File: src/rtl/lock_passage_scheduler.sv
// lock_passage_scheduler
//
// Sequencer for the canal lock chamber. Arrival requests come from the
// outer (level 0) side and departure requests from the inner (LEVEL_MAX)
// side. Both are queued in small saturating counters. The two directions
// are served round-robin, one complete passage at a time. A passage
// brings the water to the start level, opens the entry gate, moves the
// water to the far level, opens the exit gate and then acknowledges.
//
// Ports
//   clk              system clock, all state on the rising edge
//   reset            asynchronous, active-low reset
//   arr_req          arrival request, one counted per cycle sampled high
//   dept_req         departure request, one counted per cycle sampled high
//   outer_gate_open  outer gate commanded open
//   inner_gate_open  inner gate commanded open
//   inc_water_level  one-cycle pulse per level step up
//   dec_water_level  one-cycle pulse per level step down
//   water_level      level counter, 0..LEVEL_MAX
//   arr_pending      queued arrivals
//   dept_pending     queued departures
//   arr_ack          one-cycle pulse, arrival passage complete
//   dept_ack         one-cycle pulse, departure passage complete
//   busy             high whenever a passage is in progress
//   ovf              sticky, a request arrived at a full counter
//
// All outputs are registered. They change on the same edge that enters
// the state they describe, so a level step and its inc/dec pulse appear
// together.

module lock_passage_scheduler #(
    parameter int LEVEL_MAX = 8,
    parameter int GATE_TIME = 4,
    parameter int QMAX      = 3
) (
    input  logic       clk,
    input  logic       reset,
    input  logic       arr_req,
    input  logic       dept_req,
    output logic       outer_gate_open,
    output logic       inner_gate_open,
    output logic       inc_water_level,
    output logic       dec_water_level,
    output logic [3:0] water_level,
    output logic [1:0] arr_pending,
    output logic [1:0] dept_pending,
    output logic       arr_ack,
    output logic       dept_ack,
    output logic       busy,
    output logic       ovf
);

    typedef enum logic [2:0] {
        S_IDLE,
        S_ADJUST,
        S_OPEN1,
        S_MOVE,
        S_OPEN2,
        S_DONE
    } state_t;

    typedef enum logic {
        DIR_ARR,
        DIR_DEPT
    } dir_t;

    localparam int              CNT_MAX   = (GATE_TIME > LEVEL_MAX) ? GATE_TIME : LEVEL_MAX;
    localparam int              CNT_W     = $clog2(CNT_MAX + 1);
    localparam logic [3:0]      LVL_TOP   = 4'(LEVEL_MAX);
    localparam logic [1:0]      Q_TOP     = 2'(QMAX);
    localparam logic [CNT_W-1:0] GATE_LAST = CNT_W'(GATE_TIME - 1);
    localparam logic [CNT_W-1:0] MOVE_LAST = CNT_W'(LEVEL_MAX - 1);

    state_t           state;
    dir_t             dir;
    dir_t             last_served;
    logic [CNT_W-1:0] cnt;

    dir_t             pick_dir;
    logic [3:0]       pick_start;
    logic [3:0]       cur_start;
    logic [3:0]       cur_end;
    logic             take_arr;
    logic             take_dept;

    // Saturating pending counter. A request and a completion in the same
    // cycle cancel, so a request that coincides with a freed slot is kept
    // even when the counter is full.
    function automatic logic [1:0] next_pending(input logic [1:0] cur,
                                                input logic       req,
                                                input logic       take);
        logic [1:0] nxt;
        nxt = cur;
        if (take && !req && cur != 2'd0) begin
            nxt = cur - 2'd1;
        end else if (req && !take && cur != Q_TOP) begin
            nxt = cur + 2'd1;
        end
        return nxt;
    endfunction

    function automatic logic pending_overflow(input logic [1:0] cur,
                                              input logic       req,
                                              input logic       take);
        return req && !take && (cur == Q_TOP);
    endfunction

    function automatic logic [3:0] level_at_start(input dir_t d);
        return (d == DIR_ARR) ? 4'd0 : LVL_TOP;
    endfunction

    function automatic logic [3:0] level_at_end(input dir_t d);
        return (d == DIR_ARR) ? LVL_TOP : 4'd0;
    endfunction

    function automatic logic [3:0] step_level(input logic [3:0] cur,
                                              input logic [3:0] target);
        return (target > cur) ? cur + 4'd1 : cur - 4'd1;
    endfunction

    // Round-robin choice: with both queues non-empty, the side not served
    // last goes next; otherwise the only non-empty side wins.
    always_comb begin
        pick_dir = DIR_ARR;
        if (arr_pending != 2'd0 && dept_pending != 2'd0) begin
            pick_dir = (last_served == DIR_DEPT) ? DIR_ARR : DIR_DEPT;
        end else if (arr_pending == 2'd0) begin
            pick_dir = DIR_DEPT;
        end
        pick_start = level_at_start(pick_dir);
        cur_start  = level_at_start(dir);
        cur_end    = level_at_end(dir);
        take_arr   = (state == S_DONE) && (dir == DIR_ARR);
        take_dept  = (state == S_DONE) && (dir == DIR_DEPT);
    end

    always_ff @(posedge clk or negedge reset) begin
        if (!reset) begin
            state           <= S_IDLE;
            dir             <= DIR_ARR;
            last_served     <= DIR_DEPT;
            cnt             <= '0;
            outer_gate_open <= 1'b0;
            inner_gate_open <= 1'b0;
            inc_water_level <= 1'b0;
            dec_water_level <= 1'b0;
            water_level     <= 4'd0;
            arr_pending     <= 2'd0;
            dept_pending    <= 2'd0;
            arr_ack         <= 1'b0;
            dept_ack        <= 1'b0;
            busy            <= 1'b0;
            ovf             <= 1'b0;
        end else begin
            // Request queues run independently of the passage sequence.
            arr_pending  <= next_pending(arr_pending, arr_req, take_arr);
            dept_pending <= next_pending(dept_pending, dept_req, take_dept);
            ovf          <= ovf
                            | pending_overflow(arr_pending, arr_req, take_arr)
                            | pending_overflow(dept_pending, dept_req, take_dept);

            inc_water_level <= 1'b0;
            dec_water_level <= 1'b0;
            arr_ack         <= 1'b0;
            dept_ack        <= 1'b0;

            case (state)
                // Choose a direction and decide whether the level must be
                // brought to the start side first.
                S_IDLE: begin
                    if (arr_pending != 2'd0 || dept_pending != 2'd0) begin
                        dir         <= pick_dir;
                        last_served <= pick_dir;
                        busy        <= 1'b1;
                        if (water_level == pick_start) begin
                            state           <= S_OPEN1;
                            outer_gate_open <= (pick_dir == DIR_ARR);
                            inner_gate_open <= (pick_dir == DIR_DEPT);
                            cnt             <= GATE_LAST;
                        end else begin
                            // The first adjust step is taken on the way in.
                            state           <= S_ADJUST;
                            water_level     <= step_level(water_level, pick_start);
                            inc_water_level <= (pick_start > water_level);
                            dec_water_level <= (pick_start < water_level);
                        end
                    end
                end

                // One step per cycle until the start level is reached.
                S_ADJUST: begin
                    if (water_level == cur_start) begin
                        state           <= S_OPEN1;
                        outer_gate_open <= (dir == DIR_ARR);
                        inner_gate_open <= (dir == DIR_DEPT);
                        cnt             <= GATE_LAST;
                    end else begin
                        water_level     <= step_level(water_level, cur_start);
                        inc_water_level <= (cur_start > water_level);
                        dec_water_level <= (cur_start < water_level);
                    end
                end

                // Entry gate held open; the gate closes on the same edge as
                // the first move step.
                S_OPEN1: begin
                    if (cnt == '0) begin
                        state           <= S_MOVE;
                        outer_gate_open <= 1'b0;
                        inner_gate_open <= 1'b0;
                        water_level     <= step_level(water_level, cur_end);
                        inc_water_level <= (dir == DIR_ARR);
                        dec_water_level <= (dir == DIR_DEPT);
                        cnt             <= MOVE_LAST;
                    end else begin
                        cnt <= cnt - 1'b1;
                    end
                end

                // LEVEL_MAX steps toward the far side.
                S_MOVE: begin
                    if (cnt == '0) begin
                        state           <= S_OPEN2;
                        outer_gate_open <= (dir == DIR_DEPT);
                        inner_gate_open <= (dir == DIR_ARR);
                        cnt             <= GATE_LAST;
                    end else begin
                        water_level     <= step_level(water_level, cur_end);
                        inc_water_level <= (dir == DIR_ARR);
                        dec_water_level <= (dir == DIR_DEPT);
                        cnt             <= cnt - 1'b1;
                    end
                end

                // Exit gate held open.
                S_OPEN2: begin
                    if (cnt == '0) begin
                        state           <= S_DONE;
                        outer_gate_open <= 1'b0;
                        inner_gate_open <= 1'b0;
                        arr_ack         <= (dir == DIR_ARR);
                        dept_ack        <= (dir == DIR_DEPT);
                    end else begin
                        cnt <= cnt - 1'b1;
                    end
                end

                // Acknowledge cycle; the served counter drops on leaving.
                S_DONE: begin
                    state <= S_IDLE;
                    busy  <= 1'b0;
                end

                default: begin
                    state           <= S_IDLE;
                    busy            <= 1'b0;
                    outer_gate_open <= 1'b0;
                    inner_gate_open <= 1'b0;
                end
            endcase
        end
    end

endmodule

File: config.mk
export PLATFORM = asap7
export DESIGN_NAME = lock_passage_scheduler
export DESIGN_NICKNAME = d
export VERILOG_FILES = /design/src/rtl/lock_passage_scheduler.sv
export SDC_FILE = /design/constraint.sdc
export NUM_CORES = 1
export LEC_CHECK = 0
export ABC_CLOCK_PERIOD_IN_PS = 240
export BUFFER_PORTS_ARGS = -buffer_cell BUFx2_ASAP7_75t_R
export CAP_MARGIN = 20
export CORE_UTILIZATION = 40
export CORNER = TC
export CTS_CLUSTER_SIZE = 12
export DETAILED_ROUTE_END_ITERATION = 16
export SLEW_MARGIN = 25
export SYNTH_ARGS = -nofsm -noshare
export SYNTH_HDL_FRONTEND = slang
export SYNTH_SLANG_ARGS = --single-unit
File: constraint.sdc
# times in ps, capacitances in fF
create_clock -name clk -period 240 [get_ports clk]
set_input_delay 48 -clock clk [delete_from_list [all_inputs] [get_ports clk]]
set_output_delay 48 -clock clk [all_outputs]
set_load 5 [all_outputs]
### Word-level counts from Yosys, hierarchy flattened

Cells that the tools add are included.

| storage, ports and cells | value |
|---|---|
| word-level logic and storage cells | 150 |
| output and inout bits | 16 |
| input port bits | 4 |
| flip-flop bits (word level) | 25 |

| cells by class | value |
|---|---|
| bitwise operators | 6 |
| equal/unequal tests | 22 |
| $lt $le $gt $ge | 5 |
| reduce and logical (&&, ||, !) cells | 35 |
| muxes and demuxes | 60 |
| add/sub/neg operators | 7 |

Operator list:

| cell | number |
|---|---|
| 2-to-1 mux 4 bit | 17 |
| 2-to-1 mux 1 bit | 25 |
| inequality test 2 bit (second input constant) | 12 |
| case mux 4 bit (5 select lines) | 1 |
| case mux 4 bit (4 select lines) | 1 |
| 2-to-1 mux 3 bit | 5 |
| case mux 3 bit (5 select lines) | 1 |
| logical AND 1 bit | 13 |
| greater-than comparator 4 bit | 3 |
| AND reduction 6 bit | 2 |
| 2-to-1 mux 2 bit | 5 |
| case mux 1 bit (5 select lines) | 2 |
| AND reduction 5 bit | 2 |
| == test 4 bit | 2 |
| less-than comparator 4 bit | 2 |
| case mux 1 bit (4 select lines) | 2 |
| nonzero test 2 bit | 4 |
| subtractor 4 x 1 -> 4 bit (second input constant) | 2 |
| == test 3 x 2 -> 1 bit (second input constant) | 2 |
| == test 3 bit (second input constant) | 2 |
| nonzero test 5 bit | 1 |
| adder 2 x 1 -> 2 bit (second input constant) | 2 |
| adder 4 x 1 -> 4 bit (second input constant) | 1 |
| == test 2 bit (second input constant) | 2 |
| 15 further kinds | 24 |

### Longest topological paths before layout

Gate-level depths: netlist of run 1.

| logic depth | value |
|---|---|
| depth after elaboration | 9 |
| mapped depth | 8 |
| gate-level depth less buffers | 6 |

### Least setup slack after synthesis of run 1

OpenSTA, ideal clock, no wires.

| timing | value |
|---|---|
| path type | reg-to-reg |
| start point | reg state[1] |
| end point | reg inner_gate_open |
| path buffers | 0 |
| data arrival time | 253.7 ps |
| slack | -32.3 ps |
| cell stages (with the launch flop) | 7 |
| clock period less this slack | 272.3 ps |
| setup time | 18.6 ps |
| required time | 221.4 ps |
| cell sequence | DFFASRHQNx1 INVx1 OR3x1 AO32x1 AND3x2 AND3x1 OR2x2 |

| on the way | value |
|---|---|
| longest elaborated chain between the ends | 4 |
| elaborated cells on any way between the ends | 15 |
| those cells by class | eq/ne (10); mux (1); bitwise (1); reduce/logical (3) |

RTL lines:

| what | RTL line | text |
|---|---|---|
| start, declared | 74 | `state_t state;` |
| start signal, assigned | 139 | `state <= S_IDLE;` |
| start signal, assigned | 176 | `state <= S_OPEN1;` |
| start signal, assigned | 182 | `state <= S_ADJUST;` |
| == test 3 bit or == test 3 x 2 -> 1 bit (tied branches) | 167 | `case (state)` |
| OR reduction 2 bit (no source line) | -- |  |
| inequality test 2 x 1 -> 1 bit (no source line) | -- |  |
| AND reduction 6 bit (no source line) | -- |  |
| end signal, assigned | 178 | `inner_gate_open <= (pick_dir == DIR_DEPT);` |
| end signal, assigned | 195 | `inner_gate_open <= (dir == DIR_DEPT);` |
| end signal, assigned | 225 | `inner_gate_open <= (dir == DIR_ARR);` |
| end, declared | 41 | `output logic inner_gate_open,` |

Parallel ways exist; a longest one is shown, timed or not.
A chain may end at the register's enable or synchronous reset.

### Worst setup path after layout of run 1

| timing | value |
|---|---|
| start point | reg water_level[1] |
| end point | reg dec_water_level |

| on the way | value |
|---|---|
| longest elaborated chain between the ends | 4 |
| elaborated cells on any way between the ends | 8 |
| those cells by class | order compare (2); eq/ne (2); mux (4) |

RTL lines:

| what | RTL line | text |
|---|---|---|
| start, declared | 44 | `output logic [3:0] water_level,` |
| start signal, assigned | 183 | `water_level <= step_level(water_level, pick_start);` |
| start signal, assigned | 198 | `water_level <= step_level(water_level, cur_start);` |
| start signal, assigned | 211 | `water_level <= step_level(water_level, cur_end);` |
| less-than comparator 4 bit or == test 4 bit (tied branches) | 185, 175 |  |
| 2-to-1 mux 1 bit | 175 | `if (water_level == pick_start) begin` |
| 2-to-1 mux 1 bit | 171 | `if (arr_pending != 2'd0 \|\| dept_pending != 2'd0) begin` |
| case mux 1 bit (4 select lines) (*) | 167 |  |
| end signal, assigned | 185 | `dec_water_level <= (pick_start < water_level);` |
| end signal, assigned | 200 | `dec_water_level <= (cur_start < water_level);` |
| end signal, assigned | 213 | `dec_water_level <= (dir == DIR_DEPT);` |
| end, declared | 43 | `output logic dec_water_level,` |

Mark *: on every way between the ends. The rest lies on a longest branch, timed or not.

==> results of run 1 <==
registers in the layout, summed over array words and instances (netlist names):
register	flops
ovf	1
dec_water_level	1
dir	1
dept_ack	1
water_level	4
dept_pending	2
outer_gate_open	1
last_served	1
state	3
inner_gate_open	1
arr_ack	1
cnt	4
arr_pending	2
inc_water_level	1
busy	1
path summary, 6_finish.rpt:
kind | cells after the start | start | to
setup / recovery | 6 | water_level[1] | dec_water_level
hold / removal | 1 | reset | water_level[3]
setup reg to reg | 6 | water_level[1] | dec_water_level
hold reg to reg | 2 | cnt[3] | cnt[3]
max in group asynchronous | 1 | reset | last_served
min in group clk | 4 | dept_req | dept_pending[0]
cells in the mapped netlist (2+ instances only):
cell type and number:
AND5x1_ASAP7_75t_R 2, OAI21x1_ASAP7_75t_R 10, INVx1_ASAP7_75t_R 26, AO22x1_ASAP7_75t_R 2, AO21x1_ASAP7_75t_R 16, INVx2_ASAP7_75t_R 3
AND4x2_ASAP7_75t_R 2, AND4x1_ASAP7_75t_R 2, XOR2x2_ASAP7_75t_R 3, NAND3x1_ASAP7_75t_R 3, AND2x2_ASAP7_75t_R 10, OR3x1_ASAP7_75t_R 12
NOR2x1_ASAP7_75t_R 5, OR2x2_ASAP7_75t_R 3, AO32x1_ASAP7_75t_R 6, AND3x1_ASAP7_75t_R 6, OA21x2_ASAP7_75t_R 13, BUFx3_ASAP7_75t_R 7
NAND2x1_ASAP7_75t_R 16, AOI21x1_ASAP7_75t_R 5, XNOR2x2_ASAP7_75t_R 4, OA22x2_ASAP7_75t_R 2, BUFx6f_ASAP7_75t_R 4, OR4x1_ASAP7_75t_R 2
OA211x2_ASAP7_75t_R 5, DFFASRHQNx1_ASAP7_75t_R 25
metrics by stage:
step,hold WS (ps),setup TNS (ps),power [uW],instances,instance area [um2]
2_1_floorplan,21.3,-141,105,230,28.7
3_3_place_gp,67.6,-317,110,350,35.3
3_5_place_dp,69.5,-348,110,350,35.3
4_1_cts,7.17,-445,178,373,38.5
5_1_grt,6.22,-607,184,374,39.0
6_report,6.66,-434,177,374,39.0
cell usage in the layout (no fill, tap or decap), types with 3 or more instances in the layout:
| cell | instances |
|---|---|
| AND2x2_ASAP7_75t_R | 9 |
| AND3x1_ASAP7_75t_R | 6 |
| AO21x1_ASAP7_75t_R | 16 |
| AO32x1_ASAP7_75t_R | 6 |
| AOI21x1_ASAP7_75t_R | 5 |
| BUFx2_ASAP7_75t_R | 14 |
| BUFx3_ASAP7_75t_R | 62 |
| BUFx6f_ASAP7_75t_R | 20 |
| DFFASRHQNx1_ASAP7_75t_R | 25 |
| INVx1_ASAP7_75t_R | 15 |
| INVx2_ASAP7_75t_R | 9 |
| INVx3_ASAP7_75t_R | 3 |
| NAND2x1_ASAP7_75t_R | 15 |
| NOR2x1_ASAP7_75t_R | 5 |
| OA211x2_ASAP7_75t_R | 5 |
| OA21x2_ASAP7_75t_R | 13 |
| OAI21x1_ASAP7_75t_R | 10 |
| OR2x2_ASAP7_75t_R | 3 |
| OR3x1_ASAP7_75t_R | 11 |
| TIEHIx1_ASAP7_75t_R | 25 |
| XNOR2x2_ASAP7_75t_R | 4 |
| XOR2x2_ASAP7_75t_R | 3 |
area by class of cell:
class                      instances  area, um2  area share
clock buffer                       4      0.423      0.0109
inverter                          29       1.57      0.0404
multi-input combinational        138       15.5       0.398
sequential                        25       9.48       0.243
tap                               60       1.75      0.0449
tie                               25       1.09      0.0281
timing repair buffer              93       9.14       0.235
logic make-up (layout without fill, tap and decap cells):
| family | Yosys count | after routing |
|---|---|---|
| buffers and inverters | 42 | 126 |
| other | 1 | 25 |
| AO/OA/AOI/OAI | 63 | 63 |
| flip-flops | 25 | 25 |
| AND/OR/NAND/NOR | 65 | 65 |
| adder cells (fa/ha/maj) | 1 | 1 |
| XOR/XNOR | 9 | 9 |
repair_timing:
action / in CTS / in global routing
setup buffers: 19 / 5
endpoints found under the setup margin: 26 / 29
pin swaps: 27 / 6
resized for setup: 39 / 13
routing by layer:
metal,part of all wire,vias up
M7,0,-
M1,-,892
M6,0,0
M3,0.53,86
M5,0.021,0
M4,0.058,15
M2,0.39,1237
power breakdown:
| part | switching (uW) | internal, uW |
|---|---|---|
| combinational | 9.94 | 5.91 |
| sequential | 0.599 | 92.8 |
| clock | 37.6 | 30.4 |
| total | 48.2 | 129 |
==> results.md, run 1 <==
Layout:
- From synthesis to final layout, the design area changed by 44.1%.
- The final-stage net count is 319.
- The repair_antennas step left the layout with diodes totalling 0.
- The share of final-layout standard cells stronger than drive strength 1 is 0.519.
- For this run, the share of the core covered by cells in the final layout is 0.590.
- The layout has 398 filler cells.

Critical path:
- The cell with the biggest individual delay on the critical path is DFFASRHQNx1_ASAP7_75t_R.
- The register-to-register setup slack is -32 ps.
- STA classifies the critical path startpoint as a flip-flop.
- For this run, the slowest stage of the critical path takes 87 ps.
- On the critical path the largest part of the delay comes from simple AND/OR/NAND/NOR gates.
- The number of buffers and inverters on the critical path is 1.
- Data on the critical path is required at its endpoint by 277 ps.
- At the worst endpoint, the arrival time is 309 ps.
- The peak fanout along the critical path is 4.
- The kind of capture point of the worst setup path is a flip-flop.
- The critical setup path kind is reg -> reg.
- The critical path goes through NAND3x2, NOR2x1, OR4x1, AO21x1, OA211x2, INVx2.

Die:
- In this run the standard cell core region covers 66.0 um2.
- In this run the core area contains 30 standard-cell rows.
- The initial utilization of the core area, before any placement, comes to 0.409.
- The overall die width is 10.2 um.
- The I/O pin count is 20.
- The floorplan step defined a die boundary enclosing 104 um2.
- Measured along the y axis, the die boundary spans 10.2 um.

GRT:
- The pin count of the biggest net entering global routing is 26.
- In the global route stage, M4 resource usage came out at 0.0128.
- The routing layer with the top usage in global route is M2.
- For this run, global-route usage on M2 was measured as 0.166.
- The first global-routing pass estimated 947 um of wire.
- The M3 demand-to-capacity share in global routing is 0.151.
- The number of global-route vias before repair is 2082.
- The total overflow left after global routing is 0.
- The overall global routing resource usage is 0.0719.

Logic synthesis:
- The count of distinct cell types in the synthesized netlist is 38.
- After synthesis, the cell types taking the most area are DFFASRHQNx1_ASAP7_75t_R, AO21x1_ASAP7_75t_R, NAND2x1_ASAP7_75t_R, OA21x2_ASAP7_75t_R, OAI21x1_ASAP7_75t_R.
- The top-area cell type share of the netlist area is 0.351.
- The adder and majority gate portion of the synthesized area is 0.00485.
- The cell type contributing the most total cell area after synthesis is DFFASRHQNx1_ASAP7_75t_R.
- For this run, the leading register cell type out of synthesis is DFFASRHQNx1_ASAP7_75t_R.
- Of the total synthesized cell area, the portion taken by AND, OR, NAND and NOR gates is 0.230.
- The Yosys warning count is 1.
- Counting every instance in the synthesized netlist gives 206.
- Of the synthesized area, sequential elements account for 0.351.
- The share of synthesized registers carrying an async set or reset is 1.00.
- The compound-gate portion of the synthesized area is 0.259.
- Of the total synthesized cell area, the portion taken by XOR and XNOR cells is 0.0545.
- The synthesized design contains 25 register bits.
- The mapped netlist covers 27.0 um2.
- The largest family of logic cells by synthesized area is compound AO/OA/AOI/OAI gates.
- After synthesis, the mean cell area works out to 0.131 um2.

Timing:
- The number of slew-limit violations in the final report is 0.
- Setup violations remaining at the end of the flow were counted as 24.
- The final critical-path setup slack is -31.8 ps.
- The minimum period implied by the final worst setup slack is 272 ps.
- For this run, the top clock speed supported by timing is 3680 MHz.
- In the finished design, the share of the clock period the worst path needs comes to 1.13.
- Setup repair after global routing could not meet its margin everywhere.
- Across the routed clock network, the largest skew measured is 4.86 ps.
- The worst-margin pin slew is 116 ps.
- Headroom to the max-slew limit came out at 0.638.
- The final number of hold-violating endpoints is 0.

Clock tree:
- After clock tree synthesis, the clock-pin slew on the worst setup and hold paths is 44 ps.
- The root buffer cell is BUFx2_ASAP7_75t_R.
- In this run the number of H-tree levels came out at 1.
- TritonCTS built the clock tree.
- The count of hold buffers inserted by post-cts repair is 0.
- Clock tree synthesis found a total of 25 sinks.
- The insertion delay of the later-clocked pin in the worst-skew pair is 50 ps.
- In this run the deepest clock path goes through 2 buffers.
- The number of clock buffers added by TritonCTS is 3.

Pwr:
- The analysis attributes to cell leakage a power of 0.0484 uW.
- For this design the ratio of total power to cell area is 4550 nW/um2.
- The worst-case IR drop observed on VDD is 1.78 mV.

Detailed routing:
- The total detailed-routing wirelength is 567 um.
- The average via count per standard cell is 5.96.
- The M4 wire length is 33 um.
- The routed length on M2 is 223 um.
- The DRC violation total after the first TritonRoute iteration is 40.
- After detailed routing, the average wire length per cell comes to 1.52 um.
- The final route contains 2230 vias.
- Wire segments on M3 add up to 298 um in the final route.
- The first detailed-routing pass ran for 3 iterations.
- For this run, design rule violations remaining after detail routing come to 0.
- The number of nets still failing antenna checks after routing is 0.

Status:
- The final reports fail on setup timing.
- The flow ran to the end, but the final reports show violations.

Placed design:
- In this run the tool buffered the top-level ports with 19 buffer cells.
- The worst slack after detailed placement is -31.5 ps.
- The HPWL after detailed placement is 432 um.
- The global placement routability congestion is 0.538.

Job:
- The number of max-cap violations is 0.

Min path:
- The min-delay analysis places its worst path in the category in -> async.
Power figures use the tool's default switching activity.
==> inputs of run 2 (changes only) <==
- ABC_CLOCK_PERIOD_IN_PS: 240 -> 345
- CAP_MARGIN: 20 -> unset
- MAX_ROUTING_LAYER: unset -> M5
- clock period: 240 -> 345 ps (I/O delays scaled with it)
==> results.md, run 2 (synthesized netlist as in run 1, its figures left out) <==
Pwr:
- The leakage component of the power is 0.0287 uW (-41%).
- The maximum vdd drop is 1.05 mV (-41%).
- The power density normalized to cell area was 3620 nW/um2 (-21%).

Layout:
- The utilization of the core after routing is 0.467 (-0.123).
- The share of final-layout standard cells stronger than drive strength 1 is 0.323 (-0.197).
- The final-stage net count is 253 (-21%).
- The summed area of non-filler cells in the final layout is 30.8 um2 (-21%).
- In the layout the commonest cells are INVx1_ASAP7_75t_R, DFFASRHQNx1_ASAP7_75t_R, TIEHIx1_ASAP7_75t_R.
- Compared with the post-synthesis result, the final layout area differs by 14.0%.
- The largest registers in the layout are cnt (4), water_level (4), state (3).
- The number of inserted diodes is 0 (unchanged).
- The most common cell after layout, fill and taps aside is INVx1_ASAP7_75t_R.

Detailed routing:
- The routed length per placed instance came to 1.58 um (+4.3%).
- The routed length on M2 came to 206 um (-7.6%).
- The DRC violation total after the first TritonRoute iteration is 35 (-13%).
- The detailed-routed wire length on M3 is 238 um (-20%).
- The number of nets still failing antenna checks after routing is 0 (unchanged).
- The M4 wire length came to 30 um (-9.1%).
- The number of iterations in the first detailed-routing pass was 4 (+1).
- After detailed routing, no signal wire sits above M5.
- The average via count per standard cell came to 6.36 (+6.7%).
- The via count of the routed design is 1960 (-12%).
- The remaining routing DRC violations is 0 (unchanged).
- The total detailed-routing wirelength came to 487 um (-14%).

Die:
- The overall die width is 10.2 um (unchanged).
- The floorplan die area was 104 um2 (unchanged).
- The die height is 10.2 um (unchanged).
- The row count came to 30 (unchanged).
- The initial cell density of the core is 0.409 (unchanged).
- The I/O pin count is 20 (unchanged).
- The area inside the core boundary is 66.0 um2 (unchanged).

GRT:
- The global-route wire length before repair is 790 um (-17%).
- The number of global-route vias before repair was 1762 (-15%).
- The total grt overflow came to 0 (unchanged).
- The overall global routing resource usage came to 0.0771 (+0.00521).
- The pin count of the biggest net entering global routing is 26 (unchanged).

Clock tree:
- The root buffer cell is BUFx2_ASAP7_75t_R.
- The H-tree depth came to 1 (unchanged).
- The buffers inserted during post-CTS setup optimization is 0 (-19).
- The insertion delay of the later-clocked pin in the worst-skew pair was 51 ps (about the same).
- The total clock buffers created by CTS came to 3 (unchanged).
- The count of hold buffers inserted by post-cts repair was 0 (unchanged).
- The number of clock sinks was 25 (unchanged).
- The clock tree from TritonCTS is built.
- The number of gates given a new drive strength after cts is 0 (-100%).
- The clock transition time at the flip-flop clock pins of the worst setup and hold paths is 42 ps (about the same).
- The deepest clock path buffer count is 2 (unchanged).

Timing:
- The relative slew slack is 0.651 (+0.0133).
- The minimum period implied by the final worst setup slack is 315 ps (+42.7 ps).
- Setup repair after global routing left no endpoint under its margin.
- The final number of hold-violating endpoints came to 0 (unchanged).
- The final critical-path setup slack is 30.5 ps (+62.3 ps).
- The post-route clock skew is 4.83 ps (-0.0300 ps).
- The accumulated negative setup slack is 0 ps (+434 ps).
- The worst-margin pin slew is 112 ps (-4.27 ps).
- The maximum frequency from static timing analysis is 3180 MHz (-14%).
- The worst hold margin is 27.5 ps (+20.9 ps).
- The final setup violation count is 0 (-100%).
- The fraction of the cycle the final worst path needs came to 0.912 (-0.221).
- The number of slew-limit violations in the final report came to 0 (unchanged).

Placed design:
- The global placement routability congestion is 0.541 (+0.45%).
- The area after detailed placement was 30.5 um2 (-14%).
- The worst slack after detailed placement is 36.2 ps (+67.7 ps).
- The estimated wirelength of the detail-placed design is 374 um (-13%).
- The number of buffers inserted by port buffering is 19 (unchanged).

Critical path:
- The kind of capture point of the worst setup path is a flip-flop.
- The launching element type of the critical path is a flip-flop.
- The worst setup path is of the reg -> reg kind.
- The worst endpoint data arrival time was 348 ps (+39 ps).
- The required time of the critical path was 378 ps (+101 ps).
- The peak fanout along the critical path is 9 (+5).

Min path:
- The class of the tightest hold or removal check is in -> async.

Status:
- The run finished with clean final reports.

Job:
- The number of max-cap violations is 0 (unchanged).
[run 2: changes by cell type in the layout (fill, tap and decap cells not counted), moves of 2 or more]
cell                 delta
BUFx6f_ASAP7_75t_R     -20
NAND3x2_ASAP7_75t_R     -2
INVx4_ASAP7_75t_R       -2
BUFx2_ASAP7_75t_R       +9
INVx1_ASAP7_75t_R      +11
NAND3x1_ASAP7_75t_R     +2
BUFx3_ASAP7_75t_R      -54
INVx3_ASAP7_75t_R       -3
INVx2_ASAP7_75t_R       -6
[run 2: critical path, stage by stage (launching register included)]
cell	delay (ps)
DFFASRHQNx1_ASAP7_75t_R	97
BUFx3_ASAP7_75t_R	41
INVx2_ASAP7_75t_R	19
AND3x1_ASAP7_75t_R	20
AO21x1_ASAP7_75t_R	22
AO32x1_ASAP7_75t_R	42
AO32x1_ASAP7_75t_R	39
AOI22x1_ASAP7_75t_R	14
[run 2: per-stage QoR]
stage / power (uW) / std cells
floorplan: 73.1 / 230
global placement: 76.2 / 304
detailed placement: 76.2 / 304
CTS: 113 / 308
global route: 115 / 308
finish: 111 / 308
[run 2: power by group]
part | switching [uW] | leakage [uW] | internal [uW]
sequential | 0.665 | 0.00467 | 64.6
clock | 25.9 | 0.000273 | 11.9
combinational | 6.02 | 0.0238 | 2.40
total | 32.6 | 0.0287 | 78.9
[run 2: routing by layer]
| layer | track usage | vias up |
|---|---|---|
| M7 | - | - |
| M6 | - | 0 |
| M5 | 0.0163 | 0 |
| M4 | 0.0120 | 18 |
| M3 | 0.119 | 81 |
| M2 | 0.141 | 1099 |
| M1 | - | 762 |
[run 2: layout make-up]
| type | count | area [um2] |
|---|---|---|
| clock buffer | 4 | 0.292 |
| sequential | 25 | 9.48 |
| timing repair buffer | 27 | 2.08 |
| multi-input combinational | 138 | 14.8 |
| fill | 375 | 35.2 |
| tie | 25 | 1.09 |
| inverter | 29 | 1.31 |
| tap | 60 | 1.75 |
[run 2: final timing paths]
path / from / end / slack, ps / cells after the start
worst max-delay path: state[0] / water_level[3] / 30 / 7
worst min-delay path: reset / cnt[3] / 28 / 1
worst max register to register: state[0] / water_level[3] / 30 / 7
worst min register to register: cnt[3] / cnt[3] / 54 / 1
max in group asynchronous: reset / last_served / 262 / 1
min in group clk: arr_req / arr_pending[1] / 49 / 4
==> inputs of run 3 (changes only) <==
- CAP_MARGIN: unset -> 20
- CELL_PAD_IN_SITES_DETAIL_PLACEMENT: unset -> 0
- CELL_PAD_IN_SITES_GLOBAL_PLACEMENT: unset -> 1
- PLACE_DENSITY_LB_ADDON: unset -> 0.1
- RECOVER_POWER: unset -> 50
==> results.md, run 3 (synthesized netlist as in run 1, its figures left out) <==
Detailed routing:
- The DRC violation total after the first TritonRoute iteration is 48 (+37%).
- The via count of the routed design is 1938 (-1.1%).
- After detailed routing, no signal wire sits above M5.
- The detailed-routed wire length on M3 was 258 um (+8.4%).
- The routed length on M2 was 232 um (+13%).
- The total detailed-routing wirelength is 526 um (+8.0%).
- The average via count per standard cell is 6.29 (-1.1%).
- The number of nets still failing antenna checks after routing is 0 (unchanged).
- The routed length per placed instance was 1.71 um (+8.0%).
- The number of iterations in the first detailed-routing pass came to 3 (-1).
- The M4 wire length is 23 um (-23%).
- The remaining routing DRC violations was 0 (unchanged).

Layout:
- The final instance count without filler cells is 308 (unchanged).
- The number of inserted diodes was 0 (unchanged).
- The area overhead of the layout relative to synthesis is 14.4%.
- Leaving out fill and tap cells, the most frequent cell in the layout is INVx1_ASAP7_75t_R.
- The final-stage net count is 253 (unchanged).
- The share of final-layout standard cells stronger than drive strength 1 was 0.319 (-0.00403).
- Leaving out fill and tap cells, the most frequent cells in the layout are INVx1_ASAP7_75t_R, DFFASRHQNx1_ASAP7_75t_R, TIEHIx1_ASAP7_75t_R.
- The largest registers in the layout are cnt (4), water_level (4), state (3).
- The summed area of non-filler cells in the final layout is 30.9 um2 (+0.33%).

Placed design:
- The number of buffers inserted by port buffering was 19 (unchanged).
- The area after detailed placement is 30.5 um2 (unchanged).
- The global placement routability congestion is 0.533 (-1.4%).
- The total instance count after detailed placement is 304 (unchanged).
- The estimated wirelength of the detail-placed design is 400 um (+6.8%).

Die:
- The overall die width is 10.2 um (unchanged).
- The floorplan die area is 104 um2 (unchanged).
- The row count is 30 (unchanged).
- The initial cell density of the core came to 0.409 (unchanged).
- The die height was 10.2 um (unchanged).
- The I/O pin count is 20 (unchanged).
- The area inside the core boundary was 66.0 um2 (unchanged).

Critical path:
- The kind of capture point of the worst setup path is a flip-flop.
- The critical path in this run is classified as reg -> reg.
- Traced cell by cell, the critical path runs through AND3x4, OA211x2, NAND3x1, OA21x2, OAI21x1, AOI22x1.
- The launching instance or port of the critical path is water_level[1].
- The peak fanout along the critical path is 8 (-1).
- The startpoint of the worst register-to-register path is water_level[1].
- The slowest stage of the critical path belongs to the cell DFFASRHQNx1_ASAP7_75t_R.
- STA classifies the critical path startpoint as a flip-flop.
- The worst endpoint data arrival time is 339 ps (-9 ps).
- The required time of the critical path is 378 ps (about the same).
- The count of cells along the worst register-to-register path came to 6 (-1).
- The stage delay of the slowest cell on the critical path came to 99 ps (+2 ps).

Status:
- The run finished with clean final reports.

Clock tree:
- TritonCTS built the clock tree.
- The insertion delay of the later-clocked pin in the worst-skew pair came to 51 ps (about the same).
- The deepest clock path buffer count is 2 (unchanged).
- The H-tree depth is 1 (unchanged).
- The buffers inserted during post-CTS setup optimization is 0 (unchanged).
- The number of clock sinks came to 25 (unchanged).
- The clock transition time at the flip-flop clock pins of the worst setup and hold paths is 45 ps (+3 ps).
- The count of hold buffers inserted by post-cts repair came to 0 (unchanged).
- The total clock buffers created by CTS is 3 (unchanged).
- The number of gates given a new drive strength after cts is 0 (unchanged).
- Clock tree synthesis selected as its root buffer the cell BUFx2_ASAP7_75t_R.

Timing:
- The fraction of the cycle the final worst path needs is 0.886 (-0.0260).
- The number of slew-limit violations in the final report is 0 (unchanged).
- The worst-margin pin slew is 116 ps (+4.32 ps).
- The final setup violation count came to 0 (unchanged).
- The accumulated negative setup slack was 0 ps (unchanged).
- The worst hold margin is 26.5 ps (-1.09 ps).
- The post-route clock skew is 4.89 ps (+0.0548 ps).
- The maximum frequency from static timing analysis was 3270 MHz (+2.9%).
- The minimum period implied by the final worst setup slack is 306 ps (-8.95 ps).
- The final number of hold-violating endpoints is 0 (unchanged).
- The relative slew slack is 0.637 (-0.0135).
- Setup repair after global routing left no endpoint under its margin.

Job:
- The number of max-cap violations is 0 (unchanged).

GRT:
- The pin count of the biggest net entering global routing came to 26 (unchanged).
- The number of global-route vias before repair was 1757 (-0.28%).
- The global-route wire length before repair is 852 um (+7.8%).
- The overall global routing resource usage was 0.0853 (+0.00813).
- The total grt overflow is 0 (unchanged).

Pwr:
- The leakage component of the power is 0.0289 uW (+0.49%).
- The power density normalized to cell area is 3960 nW/um2 (+9.4%).
- The maximum vdd drop is 1.18 mV (+12%).

Min path:
- The class of the tightest hold or removal check is in -> async.
## run 3: worst max-delay path, delay by kind of cell (launching register included)
kind	cells	cell delay [ps]
DFF	1	99
and+or+nand+nor	2	77
AOI/OAI and AO/OA	4	108
## run 3: area by class of cell
cell class / instances / area (um2)
fillers: 365 / 35.1
multi-input cells: 138 / 14.8
flip-flops and latches: 25 / 9.48
repair buffers: 27 / 2.07
well taps: 60 / 1.75
inverters: 29 / 1.31
tie cells: 25 / 1.09
clock buffers: 4 / 0.423
## run 3: power breakdown
part / internal, uW / total (uW) / leakage [uW] / switching, uW
Combinational: 2.40 / 8.49 / 0.0237 / 6.07
Sequential: 64.6 / 65.3 / 0.00467 / 0.683
Clock: 21.2 / 48.6 / 0.000512 / 27.4
## run 3: stage by stage
| step | power (uW) | util | setup WS [ps] |
|---|---|---|---|
| after floorplan | 73.1 | - | 72.7 |
| after global placement | 76.3 | 0.462 | 42.1 |
| after detailed placement | 76.3 | 0.462 | 43.4 |
| after CTS | 123 | 0.469 | 39.4 |
| after global routing | 126 | 0.468 | 29.3 |
| final | 122 | 0.468 | 39.5 |
## run 3: path summary, 6_finish.rpt
check / end / slack [ps]
setup reg to reg: water_level[3] / 39
setup / recovery: water_level[3] / 39
hold / removal: dept_pending[0] / 26
hold reg to reg: cnt[3] / 55
max in group asynchronous: last_served / 264
min in group clk: arr_pending[1] / 49
## run 3: per-layer routing
metal / track usage / up-vias
M1: - / 761
M6: - / 0
M2: 0.162 / 1097
M3: 0.130 / 65
M7: - / -
M4: 0.0112 / 15
M5: 0.0154 / 0
